--- src/rtl/regfile_wb_arbiter_pkg.sv ---
// regfile_wb_arbiter_pkg
//   Shared constants for the integer register-file write-back path:
//   register index / data widths, the zero register and zero data,
//   and the project-wide number of write-back requesters.
//   Also provides a helper that turns a register index into a one-hot
//   scoreboard mask.
package regfile_wb_arbiter_pkg;

  localparam int RegAddrBits = 5;
  localparam int DataBusBits = 32;
  localparam int NumRegs     = 32;
  localparam int NumWbReq    = 3;

  localparam logic [RegAddrBits-1:0] RegZero  = 5'd0;
  localparam logic [DataBusBits-1:0] DataZero = 32'h0000_0000;

  // One-hot scoreboard mask for register r.
  function automatic logic [NumRegs-1:0] reg_onehot(input logic [RegAddrBits-1:0] r);
    return {{(NumRegs-1){1'b0}}, 1'b1} << r;
  endfunction

endpackage

--- src/rtl/regfile_wb_arbiter_if.sv ---
// regfile_wb_arbiter_if
//   Bundles the write-back requester handshake, the issue-stage
//   allocation port, the scoreboard view and the register-file write port.
//   Modports:
//     slave  : the arbiter (consumes requests/issue, drives grants and rf port)
//     master : the environment (execution units, issue stage, register file)
interface regfile_wb_arbiter_if
  import regfile_wb_arbiter_pkg::*;
#(
  parameter int NUM_REQ = NumWbReq,
  parameter int ADDR_W  = RegAddrBits,
  parameter int DATA_W  = DataBusBits
);
  logic [NUM_REQ-1:0]        req_valid;
  logic [NUM_REQ*ADDR_W-1:0] req_addr;
  logic [NUM_REQ*DATA_W-1:0] req_data;
  logic [NUM_REQ-1:0]        req_ready;
  logic                      issue_valid;
  logic [ADDR_W-1:0]         issue_rd;
  logic                      issue_ready;
  logic [NumRegs-1:0]        busy;
  logic                      rf_we;
  logic [ADDR_W-1:0]         rf_waddr;
  logic [DATA_W-1:0]         rf_wdata;

  modport slave (
    input  req_valid, req_addr, req_data, issue_valid, issue_rd,
    output req_ready, issue_ready, busy, rf_we, rf_waddr, rf_wdata
  );

  modport master (
    output req_valid, req_addr, req_data, issue_valid, issue_rd,
    input  req_ready, issue_ready, busy, rf_we, rf_waddr, rf_wdata
  );
endinterface

--- src/rtl/regfile_wb_arbiter_rr_arbiter.sv ---
// rr_arbiter
//   Combinational round-robin arbiter. The search starts at last+1
//   (mod N) and picks the first requester with req set.
//   Ports:
//     req   in  N   request vector
//     last  in  IW  index of the previous winner
//     grant out N   one-hot grant (all zero when no request)
//     idx   out IW  encoded index of the granted requester
module rr_arbiter #(
  parameter int N  = 3,
  parameter int IW = (N > 1) ? $clog2(N) : 1
) (
  input  logic [N-1:0]  req,
  input  logic [IW-1:0] last,
  output logic [N-1:0]  grant,
  output logic [IW-1:0] idx
);

  // Rotating priority search: first valid requester after last wins.
  always_comb begin
    int   cand;
    logic found;
    grant = '0;
    idx   = '0;
    found = 1'b0;
    cand  = 0;
    for (int off = 1; off <= N; off++) begin
      cand = (int'(last) + off) % N;
      if (!found && req[cand]) begin
        found       = 1'b1;
        grant[cand] = 1'b1;
        idx         = IW'(cand);
      end else begin
        found = found;
      end
    end
  end

endmodule

--- src/rtl/regfile_wb_arbiter.sv ---
// regfile_wb_arbiter
//   Shares the register file's single write port among NUM_REQ
//   write-back producers with round-robin arbitration and one registered
//   output stage, and keeps a 32-bit scoreboard of registers with an
//   outstanding write so issue can stall on RAW/WAW hazards.
//   Ports:
//     clk    in  rising-edge clock
//     reset  in  asynchronous active-low reset
//     bus    slave modport: req_valid/addr/data/ready, issue_valid/rd/ready,
//            busy, rf_we/rf_waddr/rf_wdata
module regfile_wb_arbiter
  import regfile_wb_arbiter_pkg::*;
#(
  parameter int NUM_REQ = NumWbReq,
  parameter int ADDR_W  = RegAddrBits,
  parameter int DATA_W  = DataBusBits
) (
  input  logic                 clk,
  input  logic                 reset,
  regfile_wb_arbiter_if.slave  bus
);

  localparam int IW = (NUM_REQ > 1) ? $clog2(NUM_REQ) : 1;

  logic [IW-1:0]      last_grant;
  logic [IW-1:0]      grant_idx;
  logic [NUM_REQ-1:0] grant;
  logic               transfer;
  logic [ADDR_W-1:0]  sel_addr;
  logic [DATA_W-1:0]  sel_data;
  logic               rf_we_q;
  logic [ADDR_W-1:0]  rf_waddr_q;
  logic [DATA_W-1:0]  rf_wdata_q;
  logic [NumRegs-1:0] busy_q;
  logic [NumRegs-1:0] busy_next;
  logic               issue_ok;

  rr_arbiter #(.N(NUM_REQ), .IW(IW)) u_arb (
    .req   (bus.req_valid),
    .last  (last_grant),
    .grant (grant),
    .idx   (grant_idx)
  );

  assign transfer        = |(bus.req_valid & grant);
  assign bus.req_ready   = grant;
  assign issue_ok        = ~busy_q[bus.issue_rd];
  assign bus.issue_ready = issue_ok;
  assign bus.busy        = busy_q;
  assign bus.rf_we       = rf_we_q;
  assign bus.rf_waddr    = rf_waddr_q;
  assign bus.rf_wdata    = rf_wdata_q;

  // Select the granted requester's destination and data.
  always_comb begin
    sel_addr = '0;
    sel_data = '0;
    for (int i = 0; i < NUM_REQ; i++) begin
      if (grant[i]) begin
        sel_addr = bus.req_addr[i*ADDR_W +: ADDR_W];
        sel_data = bus.req_data[i*DATA_W +: DATA_W];
      end else begin
        sel_addr = sel_addr;
      end
    end
  end

  // Scoreboard update: clear on commit, then set on issue so a same-edge
  // set wins; x0 is never tracked.
  always_comb begin
    busy_next = busy_q;
    if (rf_we_q) begin
      busy_next = busy_next & ~reg_onehot(rf_waddr_q);
    end else begin
      busy_next = busy_next;
    end
    if (bus.issue_valid && issue_ok && (bus.issue_rd != RegZero)) begin
      busy_next = busy_next | reg_onehot(bus.issue_rd);
    end else begin
      busy_next = busy_next;
    end
    busy_next[0] = 1'b0;
  end

  // Output stage, round-robin pointer and scoreboard register.
  always_ff @(posedge clk or negedge reset) begin
    if (!reset) begin
      rf_we_q    <= 1'b0;
      rf_waddr_q <= RegZero;
      rf_wdata_q <= DataZero;
      last_grant <= IW'(NUM_REQ - 1);
      busy_q     <= '0;
    end else begin
      if (transfer) begin
        // A write-back to x0 is consumed but never reaches the register file.
        rf_we_q    <= (sel_addr != RegZero);
        rf_waddr_q <= sel_addr;
        rf_wdata_q <= sel_data;
        last_grant <= grant_idx;
      end else begin
        rf_we_q    <= 1'b0;
      end
      busy_q <= busy_next;
    end
  end

endmodule

--- src/flat_wrapper.sv ---
// flat-port wrapper written by rule: the top's interface ports become plain ports
module regfile_wb_arbiter_flat import regfile_wb_arbiter_pkg::*;
#(
  parameter int NUM_REQ = NumWbReq,
  parameter int ADDR_W  = RegAddrBits,
  parameter int DATA_W  = DataBusBits
)
  (clk, reset, bus_req_valid, bus_req_addr, bus_req_data, bus_issue_valid, bus_issue_rd, bus_req_ready, bus_issue_ready, bus_busy, bus_rf_we, bus_rf_waddr, bus_rf_wdata);
  regfile_wb_arbiter_if #(.NUM_REQ(NUM_REQ), .ADDR_W(ADDR_W), .DATA_W(DATA_W)) bus_i ();
  input  logic clk;
  input  logic reset;
  input wire logic [$bits(bus_i.req_valid)-1:0] bus_req_valid;
  input wire logic [$bits(bus_i.req_addr)-1:0] bus_req_addr;
  input wire logic [$bits(bus_i.req_data)-1:0] bus_req_data;
  input wire logic [$bits(bus_i.issue_valid)-1:0] bus_issue_valid;
  input wire logic [$bits(bus_i.issue_rd)-1:0] bus_issue_rd;
  output wire logic [$bits(bus_i.req_ready)-1:0] bus_req_ready;
  output wire logic [$bits(bus_i.issue_ready)-1:0] bus_issue_ready;
  output wire logic [$bits(bus_i.busy)-1:0] bus_busy;
  output wire logic [$bits(bus_i.rf_we)-1:0] bus_rf_we;
  output wire logic [$bits(bus_i.rf_waddr)-1:0] bus_rf_waddr;
  output wire logic [$bits(bus_i.rf_wdata)-1:0] bus_rf_wdata;
  assign bus_i.req_valid = bus_req_valid;
  assign bus_i.req_addr = bus_req_addr;
  assign bus_i.req_data = bus_req_data;
  assign bus_i.issue_valid = bus_issue_valid;
  assign bus_i.issue_rd = bus_issue_rd;
  assign bus_req_ready = bus_i.req_ready;
  assign bus_issue_ready = bus_i.issue_ready;
  assign bus_busy = bus_i.busy;
  assign bus_rf_we = bus_i.rf_we;
  assign bus_rf_waddr = bus_i.rf_waddr;
  assign bus_rf_wdata = bus_i.rf_wdata;
  regfile_wb_arbiter #(.NUM_REQ(NUM_REQ), .ADDR_W(ADDR_W), .DATA_W(DATA_W)) u_core (.clk(clk), .reset(reset), .bus(bus_i));
endmodule
--- config.mk ---
export PLATFORM = asap7
export DESIGN_NAME = regfile_wb_arbiter_flat
export DESIGN_NICKNAME = d
export VERILOG_FILES = /design/src/rtl/regfile_wb_arbiter_pkg.sv /design/src/rtl/regfile_wb_arbiter_if.sv /design/src/rtl/regfile_wb_arbiter_rr_arbiter.sv /design/src/rtl/regfile_wb_arbiter.sv /design/src/flat_wrapper.sv
export SDC_FILE = /design/constraint.sdc
export NUM_CORES = 1
export LEC_CHECK = 0
export BUFFER_PORTS_ARGS = -buffer_cell BUFx2_ASAP7_75t_R
export CAP_MARGIN = 20
export CORE_MARGIN = 1.5
export CORE_UTILIZATION = 55
export CORNER = WC
export CTS_CLUSTER_DIAMETER = 15
export DETAILED_ROUTE_END_ITERATION = 10
export PLACE_DENSITY = 0.87
export SETUP_SLACK_MARGIN = 2.0
export SKIP_CTS_REPAIR_TIMING = 1
export SYNTH_ARGS = -nofsm -noshare
export SYNTH_HDL_FRONTEND = slang
export SYNTH_SLANG_ARGS = --single-unit
--- constraint.sdc ---
# times in ps, capacitances in fF
create_clock -name clk -period 860 [get_ports clk]
set_input_delay 86 -clock clk [delete_from_list [all_inputs] [get_ports clk]]
set_output_delay 86 -clock clk [all_outputs]
set_load 10 [all_outputs]
# Word level (Yosys, flattened, before mapping)
# Cells that the tools add are included.
# Widths: inputs -> output; s select.
# classes
n_mux	34
bitwise	7
div	3
shift	2
add_sub_neg	3
n_reduce_logical	12
n_lt_le_gt_ge	7
# op_table
op	n
$mux 32	5
$ge 32x1->1 const B	3
$lt 32x4->1 const B	3
$mod 32x3->32 const B	3
$shl 1x5->32 const A	2
$and 32x32->32	1
$not 32->32	1
$or 32x32->32	1
$mux 5	3
$mux 1	13
$reduce_bool 5->1	2
$mux 3	3
$logic_and 1x1->1	7
$add 2x2->3 const B	2
$bmux 1 s2	3
$demux 1 s2	3
$lt 5x6->1 const B	1
$mux 2	3
$or 3x3->3	2
$bmux 1 s5	1
$add 2x1->3 const B	1
$and 3x3->3	1
$reduce_or 3->1	1
$logic_not 1->1	2
$not 1->1	1
# totals
output_inout_bits	74
regBits	71
inputBits	122

# Logic depth before layout (Yosys ltp)
# Gate-level depths: netlist of the first run.
# depth
word_depth	17
mapped_depth	11
depth_no_buf	7

# Modules after synthesis
# From an unflattened synthesis of the first run, not the netlist that was laid out.
# unflattened
hier_cells	507
area_unflattened_um2	66.966
# modules_own_cells
module	area_per_inst_um2	n_inst	cells_each
regfile_wb_arbiter	65.566	1	492
rr_arbiter	1.400	1	15

# Least setup slack after synthesis of the first run
# No wires, ideal clock.
# synth_timing
path_kind	register to register
start	register u_core.busy_q[30] (netlist: u_core.bus.busy[30])
end	register u_core.busy_q[25] (netlist: u_core.bus.busy[25])
t_arrival_ps	605.6
path_stages_with_launch	10
path_slack_ps	221.3
setup_time_ps	33.0
synth_period_minus_slack_ps	638.7
required_time_ps	827.0
cell_sequence	DFFASRHQNx1 INVx1 OA211x2 OR4x1 OA211x2 OAI21x1 AND3x2 BUFx6f AO32x1 BUFx3
# synth_via
elab_chain_cells	6
# synth_lines
item	line_no	rtl
from (decl)	regfile_wb_arbiter.sv:34	logic [NumRegs-1:0] busy_q;
from (signal assigned)	regfile_wb_arbiter.sv:103	busy_q <= busy_next;
$bmux 1 s5	regfile_wb_arbiter.sv:47	assign issue_ok = ~busy_q[bus.issue_rd];
$mux 1 (implied by the code)	regfile_wb_arbiter.sv:47	
$not 1->1	regfile_wb_arbiter.sv:47	
net bus_issue_ready	flat_wrapper.sv:18	output wire logic [$bits(bus_i.issue_ready)-1:0] bus_issue_ready;
$logic_and 1x1->1 (2 in a row)	regfile_wb_arbiter.sv:77	if (bus.issue_valid && issue_ok && (bus.issue_rd != RegZero)) begin
$mux 32	regfile_wb_arbiter.sv:77	
net u_core.busy_next[25]	regfile_wb_arbiter.sv:35	logic [NumRegs-1:0] busy_next;
# The timed path passes the listed nets, and every way through them passes these cells. The select of a mux whose other input is x is not followed.
# A chain may end at the register's enable or synchronous reset.

# Final worst setup path of the first run
# layout_timing
start	register u_core.last_grant[1]
end	output bus_req_ready[2]
# layout_via
elab_chain_cells	12
elab_cells_between_ends	41
cone_classes	add/sub (3); div (3); order compare (6); mux (20); bitwise (2); reduce/logical (7)
# layout_lines
item	line_no	rtl
from (decl)	regfile_wb_arbiter.sv:25	logic [IW-1:0] last_grant;
from (signal assigned)	regfile_wb_arbiter.sv:91	last_grant <= IW'(NUM_REQ - 1);
from (signal assigned)	regfile_wb_arbiter.sv:99	last_grant <= grant_idx;
parallel branches: the longest is 11 deep, another holds $mod 32x3->32	-	
$mux 3 (*)	regfile_wb_arbiter_rr_arbiter.sv:29	if (!found && req[cand]) begin
to (decl)	flat_wrapper.sv:17	output wire logic [$bits(bus_i.req_ready)-1:0] bus_req_ready;
# Every way passes the cells marked *. The select of a mux whose other input is x is not followed.

==> report_table.html, run 1 <==
<table>
<tr><th>Metric</th><th>Value</th></tr>
<tr><th colspan="2">Run status</th></tr>
<tr><td>Result of the run</td><td>finished, final reports clean</td></tr>
<tr><th colspan="2">Setup path</th></tr>
<tr><td>Nature of the critical path endpoint</td><td>primary output</td></tr>
<tr><td>Kind of cell adding the most delay to the critical path</td><td>compound AO/OA/AOI/OAI gates</td></tr>
<tr><td>Setup slack of the most critical reg-to-reg path</td><td>314 ps</td></tr>
<tr><td>Largest fanout of any net on the critical path</td><td>39</td></tr>
<tr><td>Slowest-stage cell, CP</td><td>OA211x2</td></tr>
<tr><td>Data arrival time of the worst path</td><td>between 500 and 600 ps</td></tr>
<tr><td>WS Path Type</td><td>reg -&gt; out</td></tr>
<tr><td>CP cell instances</td><td>INVx1 &gt; AND2x2 &gt; OAI21x1 &gt; OA211x2 &gt; BUFx2</td></tr>
<tr><td>Worst reg2reg startpoint</td><td>u_core.last_grant[1]</td></tr>
<tr><td>Worst flop-to-flop path endpoint</td><td>u_core.bus.rf_wdata[24]</td></tr>
<tr><td>Startpoint Class</td><td>flip-flop</td></tr>
<tr><td>Register-to-Register Path Depth</td><td>6</td></tr>
<tr><td>WP data required</td><td>774 ps</td></tr>
<tr><td>Worst path max stage delay</td><td>around 120 ps</td></tr>
<tr><td>Number of buffers and inverters on the critical path</td><td>2</td></tr>
<tr><th colspan="2">Synthesis</th></tr>
<tr><td>Synth warn</td><td>1</td></tr>
<tr><td>Cells after Synth</td><td>around 460</td></tr>
<tr><td>Post-Synthesis Mean Instance Area</td><td>about 0.14 um^2</td></tr>
<tr><td>Number of flip-flops and latches in the synthesized netlist</td><td>71</td></tr>
<tr><td>Share of synthesized cell area in and, or, nand and nor gates</td><td>0.159</td></tr>
<tr><td>Fraction of the mapped netlist area in compound gates</td><td>0.292</td></tr>
<tr><td>Commonest register cell after synthesis</td><td>DFFASRHQNx1</td></tr>
<tr><td>Proportion of synthesized flip-flops having asynchronous set or reset</td><td>1.00</td></tr>
<tr><td>Number of distinct library cells after synthesis</td><td>29</td></tr>
<tr><td>Dominant cell by count in the synthesized netlist</td><td>INVx1</td></tr>
<tr><td>Post-synthesis xor/xnor area fraction</td><td>0</td></tr>
<tr><td>Area fraction of the dominant cell type after synthesis</td><td>0.428</td></tr>
<tr><td>Sequential fraction of the synthesis area</td><td>0.428</td></tr>
<tr><td>Biggest area contributors in the synthesized netlist</td><td>DFFASRHQNx1 (43%), AO222x2 (10%), OR3x1 (5.8%), OA21x2 (5.7%), INVx1 (5.6%)</td></tr>
<tr><td>Adder and majority gate portion of the synthesized area</td><td>0</td></tr>
<tr><td>Top cells by count, synth</td><td>INVx1 (81), DFFASRHQNx1 (71), OR3x1 (42), AO222x2 (37), BUFx2 (37)</td></tr>
<tr><td>Main combinational cell family by area after synthesis</td><td>compound AO/OA/AOI/OAI gates</td></tr>
<tr><td>Post-synthesis instance area</td><td>62.9 um^2</td></tr>
<tr><td>Cell accounting for the most synthesized area</td><td>DFFASRHQNx1</td></tr>
<tr><th colspan="2">Floorplanning</th></tr>
<tr><td>Total number of placement rows</td><td>39</td></tr>
<tr><td>Placeable core region</td><td>112 um^2</td></tr>
<tr><td>Effective utilization at floorplan</td><td>0.562</td></tr>
<tr><td>DIE AREA</td><td>188 um^2</td></tr>
<tr><td>Die width</td><td>13.7 um</td></tr>
<tr><td>I/O Pins</td><td>roughly 200</td></tr>
<tr><td>Overall die height</td><td>around 14 um</td></tr>
<tr><th colspan="2">Detailed routing</th></tr>
<tr><td>Routed wire length</td><td>approximately 1.8 mm</td></tr>
<tr><td>DR WL/cell</td><td>between 2 and 2.5 um</td></tr>
<tr><td>Detailed-route via count</td><td>5700</td></tr>
<tr><td>Detail Route Antenna Nets</td><td>0</td></tr>
<tr><td>Detailed Route Iter0 Violations</td><td>about 240</td></tr>
<tr><td>DR vias/cell</td><td>approximately 7.3</td></tr>
<tr><td>Number of iterations in the first detailed-routing pass</td><td>4</td></tr>
<tr><td>DRC viols</td><td>0</td></tr>
<tr><th colspan="2">Clock tree</th></tr>
<tr><td>Clock Tree Root</td><td>BUFx4</td></tr>
<tr><td>Clock sink total</td><td>71</td></tr>
<tr><td>Latest clock arrival within the worst-skew pair</td><td>approximately 93 ps</td></tr>
<tr><td>Level count of the clock H-tree</td><td>3</td></tr>
<tr><td>Clock slew at the register clock pins of the worst setup and hold paths</td><td>38 ps</td></tr>
<tr><td>Number of CTS-inserted buffers</td><td>9</td></tr>
<tr><td>Buffer depth of the longest clock path</td><td>2</td></tr>
<tr><td>CTS tree</td><td>done</td></tr>
<tr><th colspan="2">Place</th></tr>
<tr><td># port buffers</td><td>a little under 200</td></tr>
<tr><td>Placer's final routability congestion estimate</td><td>about 0.56</td></tr>
<tr><td>Pre-CTS worst setup slack</td><td>around 270 ps</td></tr>
<tr><td>Placed cell areas</td><td>78.8 um^2</td></tr>
<tr><td>Post-detailed-placement half-perimeter wirelength</td><td>around 1.4 mm</td></tr>
<tr><th colspan="2">Timing</th></tr>
<tr><td>Final Cycle Share</td><td>0.704</td></tr>
<tr><td>Total Neg Setup Slack</td><td>0 ps</td></tr>
<tr><td>Final critical-path required period</td><td>just over 600 ps</td></tr>
<tr><td>Slew @ Worst Pin</td><td>242 ps</td></tr>
<tr><td>Max Fclk</td><td>around 1700 MHz</td></tr>
<tr><td>Final setup violation count</td><td>0</td></tr>
<tr><td>Relative max-transition margin</td><td>0.243</td></tr>
<tr><td>Final worst slack</td><td>254 ps</td></tr>
<tr><td>RSZ-0062 raised after global routing</td><td>false</td></tr>
<tr><td>Hold violation total from the final report</td><td>0</td></tr>
<tr><td>Clock Skew</td><td>between 7 and 8 ps</td></tr>
<tr><td>Slew Viols, Final</td><td>0</td></tr>
<tr><th colspan="2">Final layout</th></tr>
<tr><td>Post-layout net count</td><td>approximately 820</td></tr>
<tr><td>Core Util, Final</td><td>0.718</td></tr>
<tr><td>Fill cell total of the finished layout</td><td>602</td></tr>
<tr><td>Area of the multi-input gates</td><td>~28 um^2</td></tr>
<tr><td>Relative area change from synthesis to final layout</td><td>27.8%</td></tr>
<tr><td>Share of final-layout standard cells stronger than drive strength 1</td><td>0.456</td></tr>
<tr><td>Post-route cell area</td><td>about 80 um^2</td></tr>
<tr><td>Seq. cell area</td><td>26.9 um^2</td></tr>
<tr><td>Antenna Cells</td><td>0</td></tr>
<tr><th colspan="2">Power and ir drop</th></tr>
<tr><td>Static leakage</td><td>approximately 0.73 uW</td></tr>
<tr><td>Worst voltage drop across the vdd grid</td><td>3.09 mV</td></tr>
<tr><td>PnR Total Power</td><td>just over 400 uW</td></tr>
<tr><td>Areal power density over the cells</td><td>between 5000 and 6000 nW/um^2</td></tr>
<tr><th colspan="2">GRT</th></tr>
<tr><td>Total congestion overflow</td><td>0</td></tr>
<tr><td>Global-route usage over all layers</td><td>0.111</td></tr>
<tr><td>Via count of the first global-routing pass</td><td>about 5400</td></tr>
<tr><td>Global-route wire length before repair</td><td>2.74 mm</td></tr>
<tr><td>Pin count of the biggest net entering global routing</td><td>40</td></tr>
<tr><th colspan="2">Job</th></tr>
<tr><td>Maximum capacitance violations</td><td>0</td></tr>
<tr><th colspan="2">Worst hold path</th></tr>
<tr><td>Class of the tightest hold or removal check</td><td>in -&gt; async</td></tr>
</table>
-- through the flow --
| step | hold slack, ps | instances |
|---|---|---|
| after CTS | 12.0 | 778 |
| after detailed placement | 107 | 762 |
| after global placement | 106 | 762 |
| final | 8.26 | 778 |
| after floorplan | 43.2 | 532 |
| after global routing | 4.33 | 778 |
-- metal layers --
layer	track usage	vias to the layer above	wire length [um]
M1	-	2041	-
M4	0.0612	118	309
M3	0.214	600	831
M7	0	-	0
M2	0.220	2936	496
M5	0.0519	3	118
M6	0	2	1
-- kinds of logic (layout without fill, tap and decap cells) --
logic type / after synthesis / count (layout)
AND/OR/NAND/NOR: 112 / 112
flip-flops: 71 / 71
AO/OA/AOI/OAI: 149 / 149
buffers and inverters: 128 / 296
other: 2 / 72
-- worst max-delay path by stage --
stage                     endpoint            startpoint  slack, ps  cells past startpoint
2_1_floorplan  u_core.bus.busy[25]   u_core.bus.busy[30]        221                      9
3_3_place_gp   u_core.bus.busy[15]       bus_issue_rd[0]        280                      8
3_5_place_dp   u_core.bus.busy[13]       bus_issue_rd[0]        269                      8
4_1_cts           bus_req_ready[2]  u_core.last_grant[1]        254                      5
5_1_grt           bus_req_ready[2]  u_core.last_grant[1]        229                      5
6_report          bus_req_ready[2]  u_core.last_grant[1]        254                      5
-- cell usage in the layout (no fill, tap or decap), drive strengths merged --
cell type    n
AND2        17
AND3        15
AND4         1
AND5         1
AO21        29
AO221        2
AO222       37
AO32        14
AO33         1
AOI21       16
AOI211       1
BUF        209
DFFASRHQN   71
INV         87
NAND2       18
NOR2         8
OA21        35
OA211       11
OAI21        2
OAI22        1
OR2          1
OR3         42
OR4          9
TIEHI       71
TIELO        1
-- state kept, by name (all words and copies together), names as in the netlist --
signal	flops
u_core.bus.rf_wdata	32
u_core.bus.rf_waddr	5
u_core.bus.busy	31
u_core.last_grant	2
u_core.bus.rf_we	1
-- power by group --
part,internal [uW],switching [uW],leakage [uW]
Clock,21.4,29.2,0.0276
Sequential,102,17.2,0.163
Combinational,73.7,158,0.542
Total,197,205,0.733
-- cell type report --
cell class | count | share of cell area
tap | 78 | 0.0283
inverter | 81 | 0.0441
multi-input combinational | 261 | 0.353
tie | 72 | 0.0392
sequential | 71 | 0.335
clock buffer | 10 | 0.0140
clock inverter | 6 | 0.00653
timing repair buffer | 199 | 0.181
Power figures use the tool's default switching activity.
==> run 2: changes to the inputs <==
--- a/config.mk
+++ b/config.mk
@@ -8,11 +8,11 @@
 export BUFFER_PORTS_ARGS = -buffer_cell BUFx2_ASAP7_75t_R
 export CAP_MARGIN = 20
 export CORE_MARGIN = 1.5
-export CORE_UTILIZATION = 55
+export CORE_UTILIZATION = 46
 export CORNER = WC
 export CTS_CLUSTER_DIAMETER = 15
 export DETAILED_ROUTE_END_ITERATION = 10
-export PLACE_DENSITY = 0.87
+export PLACE_DENSITY = 0.78
 export SETUP_SLACK_MARGIN = 2.0
 export SKIP_CTS_REPAIR_TIMING = 1
 export SYNTH_ARGS = -nofsm -noshare
==> constraint.sdc (replaced) <==
# times in ps, capacitances in fF
create_clock -name clk -period 541 [get_ports clk]
set_input_delay 54.1 -clock clk [delete_from_list [all_inputs] [get_ports clk]]
set_output_delay 54.1 -clock clk [all_outputs]
set_load 10 [all_outputs]
==> report_table.html, run 2 (same netlist as run 1, synthesis figures left out) <==
<table>
<tr><th>Metric</th><th>Value</th></tr>
<tr><th colspan="2">Final layout</th></tr>
<tr><td>Number of flip-flops under the largest register name</td><td>32</td></tr>
<tr><td>Final Non-Filler Cells</td><td>799</td></tr>
<tr><td>Leading cell types in the layout, fill and taps excluded</td><td>BUFx2 (209), INVx1 (76), DFFASRHQNx1 (71), TIEHIx1 (71), OR3x1 (42)</td></tr>
<tr><td>Post-route cell area</td><td>82.3 um^2</td></tr>
<tr><td>Antenna Cells</td><td>0</td></tr>
<tr><td>Relative area change from synthesis to final layout</td><td>30.8%</td></tr>
<tr><td>Most common library cell in the layout ignoring fill and taps</td><td>BUFx2</td></tr>
<tr><td>Post-layout net count</td><td>833</td></tr>
<tr><td>Share of final-layout standard cells stronger than drive strength 1</td><td>0.474</td></tr>
<tr><th colspan="2">Clock tree</th></tr>
<tr><td>Buffer depth of the longest clock path</td><td>2</td></tr>
<tr><td>Level count of the clock H-tree</td><td>3</td></tr>
<tr><td>CTS tree</td><td>done</td></tr>
<tr><td>Latest clock arrival within the worst-skew pair</td><td>90 ps</td></tr>
<tr><td>Clock sink total</td><td>roughly 70</td></tr>
<tr><td>Clock slew at the register clock pins of the worst setup and hold paths</td><td>~31 ps</td></tr>
<tr><td>Number of CTS-inserted buffers</td><td>9</td></tr>
<tr><td>Clock Tree Root</td><td>BUFx4</td></tr>
<tr><th colspan="2">Setup path</th></tr>
<tr><td>Worst path max stage delay</td><td>between 100 and 150 ps</td></tr>
<tr><td>Cell seen most often among critical-path stages</td><td>OA211x2</td></tr>
<tr><td>Startpoint Class</td><td>flip-flop</td></tr>
<tr><td>WS Path Type</td><td>reg -&gt; out</td></tr>
<tr><td>Nature of the critical path endpoint</td><td>primary output</td></tr>
<tr><td>Slowest-stage cell, CP</td><td>DFFASRHQNx1</td></tr>
<tr><td>CP cell instances</td><td>INVx3 &gt; OA211x2 &gt; OR4x1 &gt; OA211x2 &gt; OAI21x1 &gt; BUFx6f</td></tr>
<tr><td>Largest fanout of any net on the critical path</td><td>4</td></tr>
<tr><td>WP data required</td><td>roughly 490 ps</td></tr>
<tr><td>Data arrival time of the worst path</td><td>~470 ps</td></tr>
<tr><th colspan="2">Detailed routing</th></tr>
<tr><td>DR WL/cell</td><td>between 2 and 2.5 um</td></tr>
<tr><td>DRC viols</td><td>0</td></tr>
<tr><td>Sum of M4 wire segment lengths after detailed routing</td><td>298 um</td></tr>
<tr><td>M3 layer wire length in the routed design</td><td>~800 um</td></tr>
<tr><td>DR vias/cell</td><td>7.13</td></tr>
<tr><td>Detailed-route via count</td><td>5694</td></tr>
<tr><td>M2 Wirelength</td><td>567 um</td></tr>
<tr><td>Routed wire length</td><td>1.78 mm</td></tr>
<tr><td>Detail Route Antenna Nets</td><td>0</td></tr>
<tr><td>Detailed Route Iter0 Violations</td><td>between 150 and 200</td></tr>
<tr><td>Number of iterations in the first detailed-routing pass</td><td>4</td></tr>
<tr><td>Uppermost layer routed</td><td>M5</td></tr>
<tr><th colspan="2">Timing</th></tr>
<tr><td>Total Neg Setup Slack</td><td>0 ps</td></tr>
<tr><td>Max Fclk</td><td>around 1900 MHz</td></tr>
<tr><td>Final Cycle Share</td><td>0.965</td></tr>
<tr><td>Worst hold slack</td><td>between 8 and 9 ps</td></tr>
<tr><td>Final worst slack</td><td>around 19 ps</td></tr>
<tr><td>Final critical-path required period</td><td>522 ps</td></tr>
<tr><td>Hold violation total from the final report</td><td>0</td></tr>
<tr><td>Clock Skew</td><td>between 6 and 7 ps</td></tr>
<tr><td>Relative max-transition margin</td><td>0.373</td></tr>
<tr><td>Final setup violation count</td><td>0</td></tr>
<tr><td>Slew Viols, Final</td><td>0</td></tr>
<tr><td>Slew @ Worst Pin</td><td>201 ps</td></tr>
<tr><th colspan="2">Place</th></tr>
<tr><td># port buffers</td><td>194</td></tr>
<tr><td>Post-detailed-placement half-perimeter wirelength</td><td>roughly 1.5 mm</td></tr>
<tr><td>Pre-CTS worst setup slack</td><td>23.0 ps</td></tr>
<tr><td>Placed cell areas</td><td>about 80 um^2</td></tr>
<tr><td>Placer's final routability congestion estimate</td><td>around 0.56</td></tr>
<tr><td>Placed cells</td><td>between 700 and 800</td></tr>
<tr><th colspan="2">Floorplanning</th></tr>
<tr><td>Overall die height</td><td>about 15 um</td></tr>
<tr><td>Total number of placement rows</td><td>between 40 and 50</td></tr>
<tr><td>I/O Pins</td><td>between 150 and 200</td></tr>
<tr><td>Placeable core region</td><td>between 100 and 150 um^2</td></tr>
<tr><td>Die width</td><td>around 15 um</td></tr>
<tr><td>Effective utilization at floorplan</td><td>0.476</td></tr>
<tr><td>DIE AREA</td><td>about 220 um^2</td></tr>
<tr><th colspan="2">GRT</th></tr>
<tr><td>Via count of the first global-routing pass</td><td>roughly 5400</td></tr>
<tr><td>Global-route usage over all layers</td><td>0.100</td></tr>
<tr><td>Pin count of the biggest net entering global routing</td><td>between 40 and 50</td></tr>
<tr><td>Global-route wire length before repair</td><td>2.76 mm</td></tr>
<tr><td>Total congestion overflow</td><td>0</td></tr>
<tr><th colspan="2">Run status</th></tr>
<tr><td>Result of the run</td><td>finished, final reports clean</td></tr>
<tr><th colspan="2">Power and ir drop</th></tr>
<tr><td>Worst voltage drop across the vdd grid</td><td>4.21 mV</td></tr>
<tr><td>Static leakage</td><td>0.768 uW</td></tr>
<tr><td>Areal power density over the cells</td><td>7880 nW/um^2</td></tr>
<tr><th colspan="2">Job</th></tr>
<tr><td>Maximum capacitance violations</td><td>0</td></tr>
<tr><th colspan="2">Worst hold path</th></tr>
<tr><td>Class of the tightest hold or removal check</td><td>in -&gt; async</td></tr>
</table>
run 2: changes by cell type in the layout (fill, tap and decap cells not counted):
cell and change:
AND3x2 -1, AND3x4 +1, BUFx10 -1, BUFx2 +11, BUFx3 +4, BUFx6f +4
BUFx8 +3, INVx1 -5, INVx2 +1, INVx3 +2, INVx4 -2, INVx5 -2
run 2: worst max-delay path, delay by kind of cell, from the launching register on:
kind,cells,cell delay [ps]
AO/OA/AOI/OAI,3,146
buffers and inverters,2,64
flip-flops,1,108
AND/OR/NAND/NOR,1,58
run 2: layout make-up:
| cell class | count | area, um^2 |
|---|---|---|
| timing repair buffer | 215 | 16.0 |
| clock buffer | 15 | 1.66 |
| tie | 72 | 3.15 |
| sequential | 71 | 26.9 |
| inverter | 81 | 3.67 |
| tap | 84 | 2.45 |
| multi-input combinational | 261 | 28.5 |
| fill | 731 | 49.9 |
run 2: power breakdown:
group          switching (uW)  total [uW]  internal [uW]
clock                    38.4        80.5           42.1
combinational             254         376            122
sequential               28.7         192            163
run 2: routing by layer:
metal,track usage,up-vias
M1,-,2072
M2,0.206,2967
M3,0.190,542
M4,0.0567,113
M5,0.0413,0
M6,0,0
M7,0,-
run 2: final timing paths:
check,start,end,slack [ps],depth (start not counted)
max in group asynchronous,reset,u_core.bus.busy[5],354,3
setup / recovery,u_core.bus.busy[28],bus_issue_ready,19,6
min in group clk,bus_issue_valid,u_core.bus.busy[16],19,3
hold reg to reg,u_core.bus.busy[3],u_core.bus.busy[3],105,2
setup reg to reg,u_core.bus.busy[28],u_core.bus.busy[1],45,7
hold / removal,reset,u_core.bus.rf_wdata[10],9,2
run 2: stage by stage:
step,utilization,power [uW]
final,0.623,649
after global routing,0.623,668
after CTS,0.620,648
after detailed placement,0.607,569
after global placement,0.607,566
after floorplan,-,499
==> run 3: changes to the inputs <==
--- a/config.mk
+++ b/config.mk
@@ -7,8 +7,10 @@
 export LEC_CHECK = 0
 export BUFFER_PORTS_ARGS = -buffer_cell BUFx2_ASAP7_75t_R
 export CAP_MARGIN = 20
+export CELL_PAD_IN_SITES_DETAIL_PLACEMENT = 2
+export CELL_PAD_IN_SITES_GLOBAL_PLACEMENT = 2
 export CORE_MARGIN = 1.5
-export CORE_UTILIZATION = 46
+export CORE_UTILIZATION = 28
 export CORNER = WC
 export CTS_CLUSTER_DIAMETER = 15
 export DETAILED_ROUTE_END_ITERATION = 10
==> report_table.html, run 3 (same netlist as run 1, synthesis figures left out) <==
<table>
<tr><th>Metric</th><th>Value</th></tr>
<tr><th colspan="2">Detailed routing</th></tr>
<tr><td>DR WL/cell</td><td>2.63 um</td></tr>
<tr><td>Routed wire length</td><td>2.18 mm</td></tr>
<tr><td>DRC viols</td><td>0</td></tr>
<tr><td>Number of iterations in the first detailed-routing pass</td><td>5</td></tr>
<tr><td>Detailed Route Iter0 Violations</td><td>a little over 100</td></tr>
<tr><td>Detailed-route via count</td><td>5681</td></tr>
<tr><td>Detail Route Antenna Nets</td><td>0</td></tr>
<tr><td>DR vias/cell</td><td>6.86</td></tr>
<tr><th colspan="2">Final layout</th></tr>
<tr><td>Antenna Cells</td><td>0</td></tr>
<tr><td>Leading cell types in the layout, fill and taps excluded</td><td>BUFx2 (210), INVx1 (75), DFFASRHQNx1 (71), TIEHIx1 (71), OR3x1 (42)</td></tr>
<tr><td>Number of flip-flops under the largest register name</td><td>32</td></tr>
<tr><td>Most common library cell in the layout ignoring fill and taps</td><td>BUFx2</td></tr>
<tr><td>Relative area change from synthesis to final layout</td><td>32.8%</td></tr>
<tr><td>Post-layout net count</td><td>835</td></tr>
<tr><td>Post-route cell area</td><td>83.6 um^2</td></tr>
<tr><td>Share of final-layout standard cells stronger than drive strength 1</td><td>0.478</td></tr>
<tr><th colspan="2">Setup path</th></tr>
<tr><td>Largest fanout of any net on the critical path</td><td>30</td></tr>
<tr><td>Register-to-Register Path Depth</td><td>8</td></tr>
<tr><td>WS Path Type</td><td>reg -&gt; out</td></tr>
<tr><td>Nature of the critical path endpoint</td><td>primary output</td></tr>
<tr><td>Data arrival time of the worst path</td><td>472 ps</td></tr>
<tr><td>WP data required</td><td>about 490 ps</td></tr>
<tr><td>Startpoint Class</td><td>flip-flop</td></tr>
<tr><td>Setup slack of the most critical reg-to-reg path</td><td>roughly 28 ps</td></tr>
<tr><th colspan="2">GRT</th></tr>
<tr><td>Total congestion overflow</td><td>0</td></tr>
<tr><td>Global-route usage over all layers</td><td>0.0809</td></tr>
<tr><td>Pin count of the biggest net entering global routing</td><td>between 50 and 60</td></tr>
<tr><td>Global-route wire length before repair</td><td>3.29 mm</td></tr>
<tr><td>Via count of the first global-routing pass</td><td>5637</td></tr>
<tr><th colspan="2">Power and ir drop</th></tr>
<tr><td>Areal power density over the cells</td><td>around 7800 nW/um^2</td></tr>
<tr><td>Worst voltage drop across the vdd grid</td><td>3.18 mV</td></tr>
<tr><td>Static leakage</td><td>0.784 uW</td></tr>
<tr><th colspan="2">Floorplanning</th></tr>
<tr><td>I/O Pins</td><td>about 200</td></tr>
<tr><td>DIE AREA</td><td>approximately 320 um^2</td></tr>
<tr><td>Die width</td><td>between 15 and 20 um</td></tr>
<tr><td>Placeable core region</td><td>222 um^2</td></tr>
<tr><td>Effective utilization at floorplan</td><td>0.283</td></tr>
<tr><td>Overall die height</td><td>around 18 um</td></tr>
<tr><td>Total number of placement rows</td><td>55</td></tr>
<tr><th colspan="2">Timing</th></tr>
<tr><td>Final critical-path required period</td><td>roughly 530 ps</td></tr>
<tr><td>Slew @ Worst Pin</td><td>between 200 and 300 ps</td></tr>
<tr><td>Clock Skew</td><td>around 7.7 ps</td></tr>
<tr><td>RSZ-0062 raised after global routing</td><td>true</td></tr>
<tr><td>Worst hold slack</td><td>around 16 ps</td></tr>
<tr><td>Total Neg Setup Slack</td><td>0 ps</td></tr>
<tr><td>Relative max-transition margin</td><td>0.205</td></tr>
<tr><td>Final setup violation count</td><td>0</td></tr>
<tr><td>Hold violation total from the final report</td><td>0</td></tr>
<tr><td>Max Fclk</td><td>1900 MHz</td></tr>
<tr><td>Final Cycle Share</td><td>0.972</td></tr>
<tr><td>Slew Viols, Final</td><td>0</td></tr>
<tr><th colspan="2">Worst hold path</th></tr>
<tr><td>Class of the tightest hold or removal check</td><td>in -&gt; async</td></tr>
<tr><th colspan="2">Clock tree</th></tr>
<tr><td>Number of CTS-inserted buffers</td><td>9</td></tr>
<tr><td>Buffer depth of the longest clock path</td><td>2</td></tr>
<tr><td>Clock Tree Root</td><td>BUFx4</td></tr>
<tr><td>Level count of the clock H-tree</td><td>3</td></tr>
<tr><td>Clock sink total</td><td>71</td></tr>
<tr><td>Latest clock arrival within the worst-skew pair</td><td>between 90 and 100 ps</td></tr>
<tr><td>Clock slew at the register clock pins of the worst setup and hold paths</td><td>approximately 39 ps</td></tr>
<tr><td>CTS tree</td><td>done</td></tr>
<tr><th colspan="2">Run status</th></tr>
<tr><td>Result of the run</td><td>finished, final reports clean</td></tr>
<tr><th colspan="2">Place</th></tr>
<tr><td>Placer's final routability congestion estimate</td><td>approximately 0.6</td></tr>
<tr><td>Placed cell areas</td><td>about 80 um^2</td></tr>
<tr><td># port buffers</td><td>194</td></tr>
<tr><td>Post-detailed-placement half-perimeter wirelength</td><td>between 1.5 and 2 mm</td></tr>
<tr><th colspan="2">Job</th></tr>
<tr><td>Maximum capacitance violations</td><td>0</td></tr>
</table>
[run 3: cell types whose count changed in the layout (fill, tap and decap cells not counted)]
cell     previous run  this run
BUFx3               5         2
BUFx6f              4         2
BUFx2             209       210
BUFx8               3         0
BUFx10              0         1
INVx5               0         1
INVx4               0         1
AND2x2             17        15
BUFx5               0         2
BUFx12f             0         2
AND2x4              0         2
INVx2               1         2
INVx3               4         7
INVx1              76        75
[run 3: layout make-up]
cell class	count	area [um^2]
Timing Repair Buffer	217	16.6
Clock inverter	5	0.408
Tap cell	110	3.21
Inverter	81	3.69
Fill cell	1400	139
Tie cell	72	3.15
Clock buffer	11	1.06
Sequential cell	71	26.9
Multi-Input combinational cell	261	28.6
[run 3: per-layer routing]
metal / up-vias / GRT usage / wire (um) / part of all wire
M6: 0 / 0 / 0 / 0
M3: 399 / 0.151 / 967 / 0.44
M7: - / 0 / 0 / 0
M2: 3131 / 0.166 / 793 / 0.36
M5: 2 / 0.0197 / 66 / 0.030
M1: 2077 / - / - / -
M4: 72 / 0.0622 / 350 / 0.16
[run 3: power breakdown]
part / internal [uW] / switching (uW)
sequential: 162 / 28.7
clock: 29.7 / 45.3
combinational: 126 / 259
[run 3: worst paths after layout]
| check | from | end |
|---|---|---|
| worst max-delay path | u_core.last_grant[1] | bus_req_ready[2] |
| worst min-delay path | reset | u_core.bus.busy[9] |
| worst max register to register | u_core.bus.busy[4] | u_core.bus.busy[7] |
| worst min register to register | u_core.bus.busy[3] | u_core.bus.busy[3] |
| max in group asynchronous | reset | u_core.bus.rf_wdata[0] |
| min in group clk | bus_issue_valid | u_core.bus.busy[16] |
[run 3: stage by stage]
stage | instances | setup WS [ps] | total power [uW] | utilization
final | 828 | 15.0 | 652 | 0.376
after global routing | 828 | 0.143 | 676 | 0.376
after CTS | 820 | -54.6 | 650 | 0.371
after detailed placement | 804 | -2.09 | 576 | 0.364
after global placement | 804 | 8.25 | 571 | 0.364
after floorplan | 532 | -62.4 | 499 | -
[run 3: critical path: stages (launching register included)]
cell         delay (ps)
DFFASRHQNx1         114
INVx2                28
AND2x4               34
OAI21x1              14
OA211x2              87
BUFx12f              47
BUFx12f              40
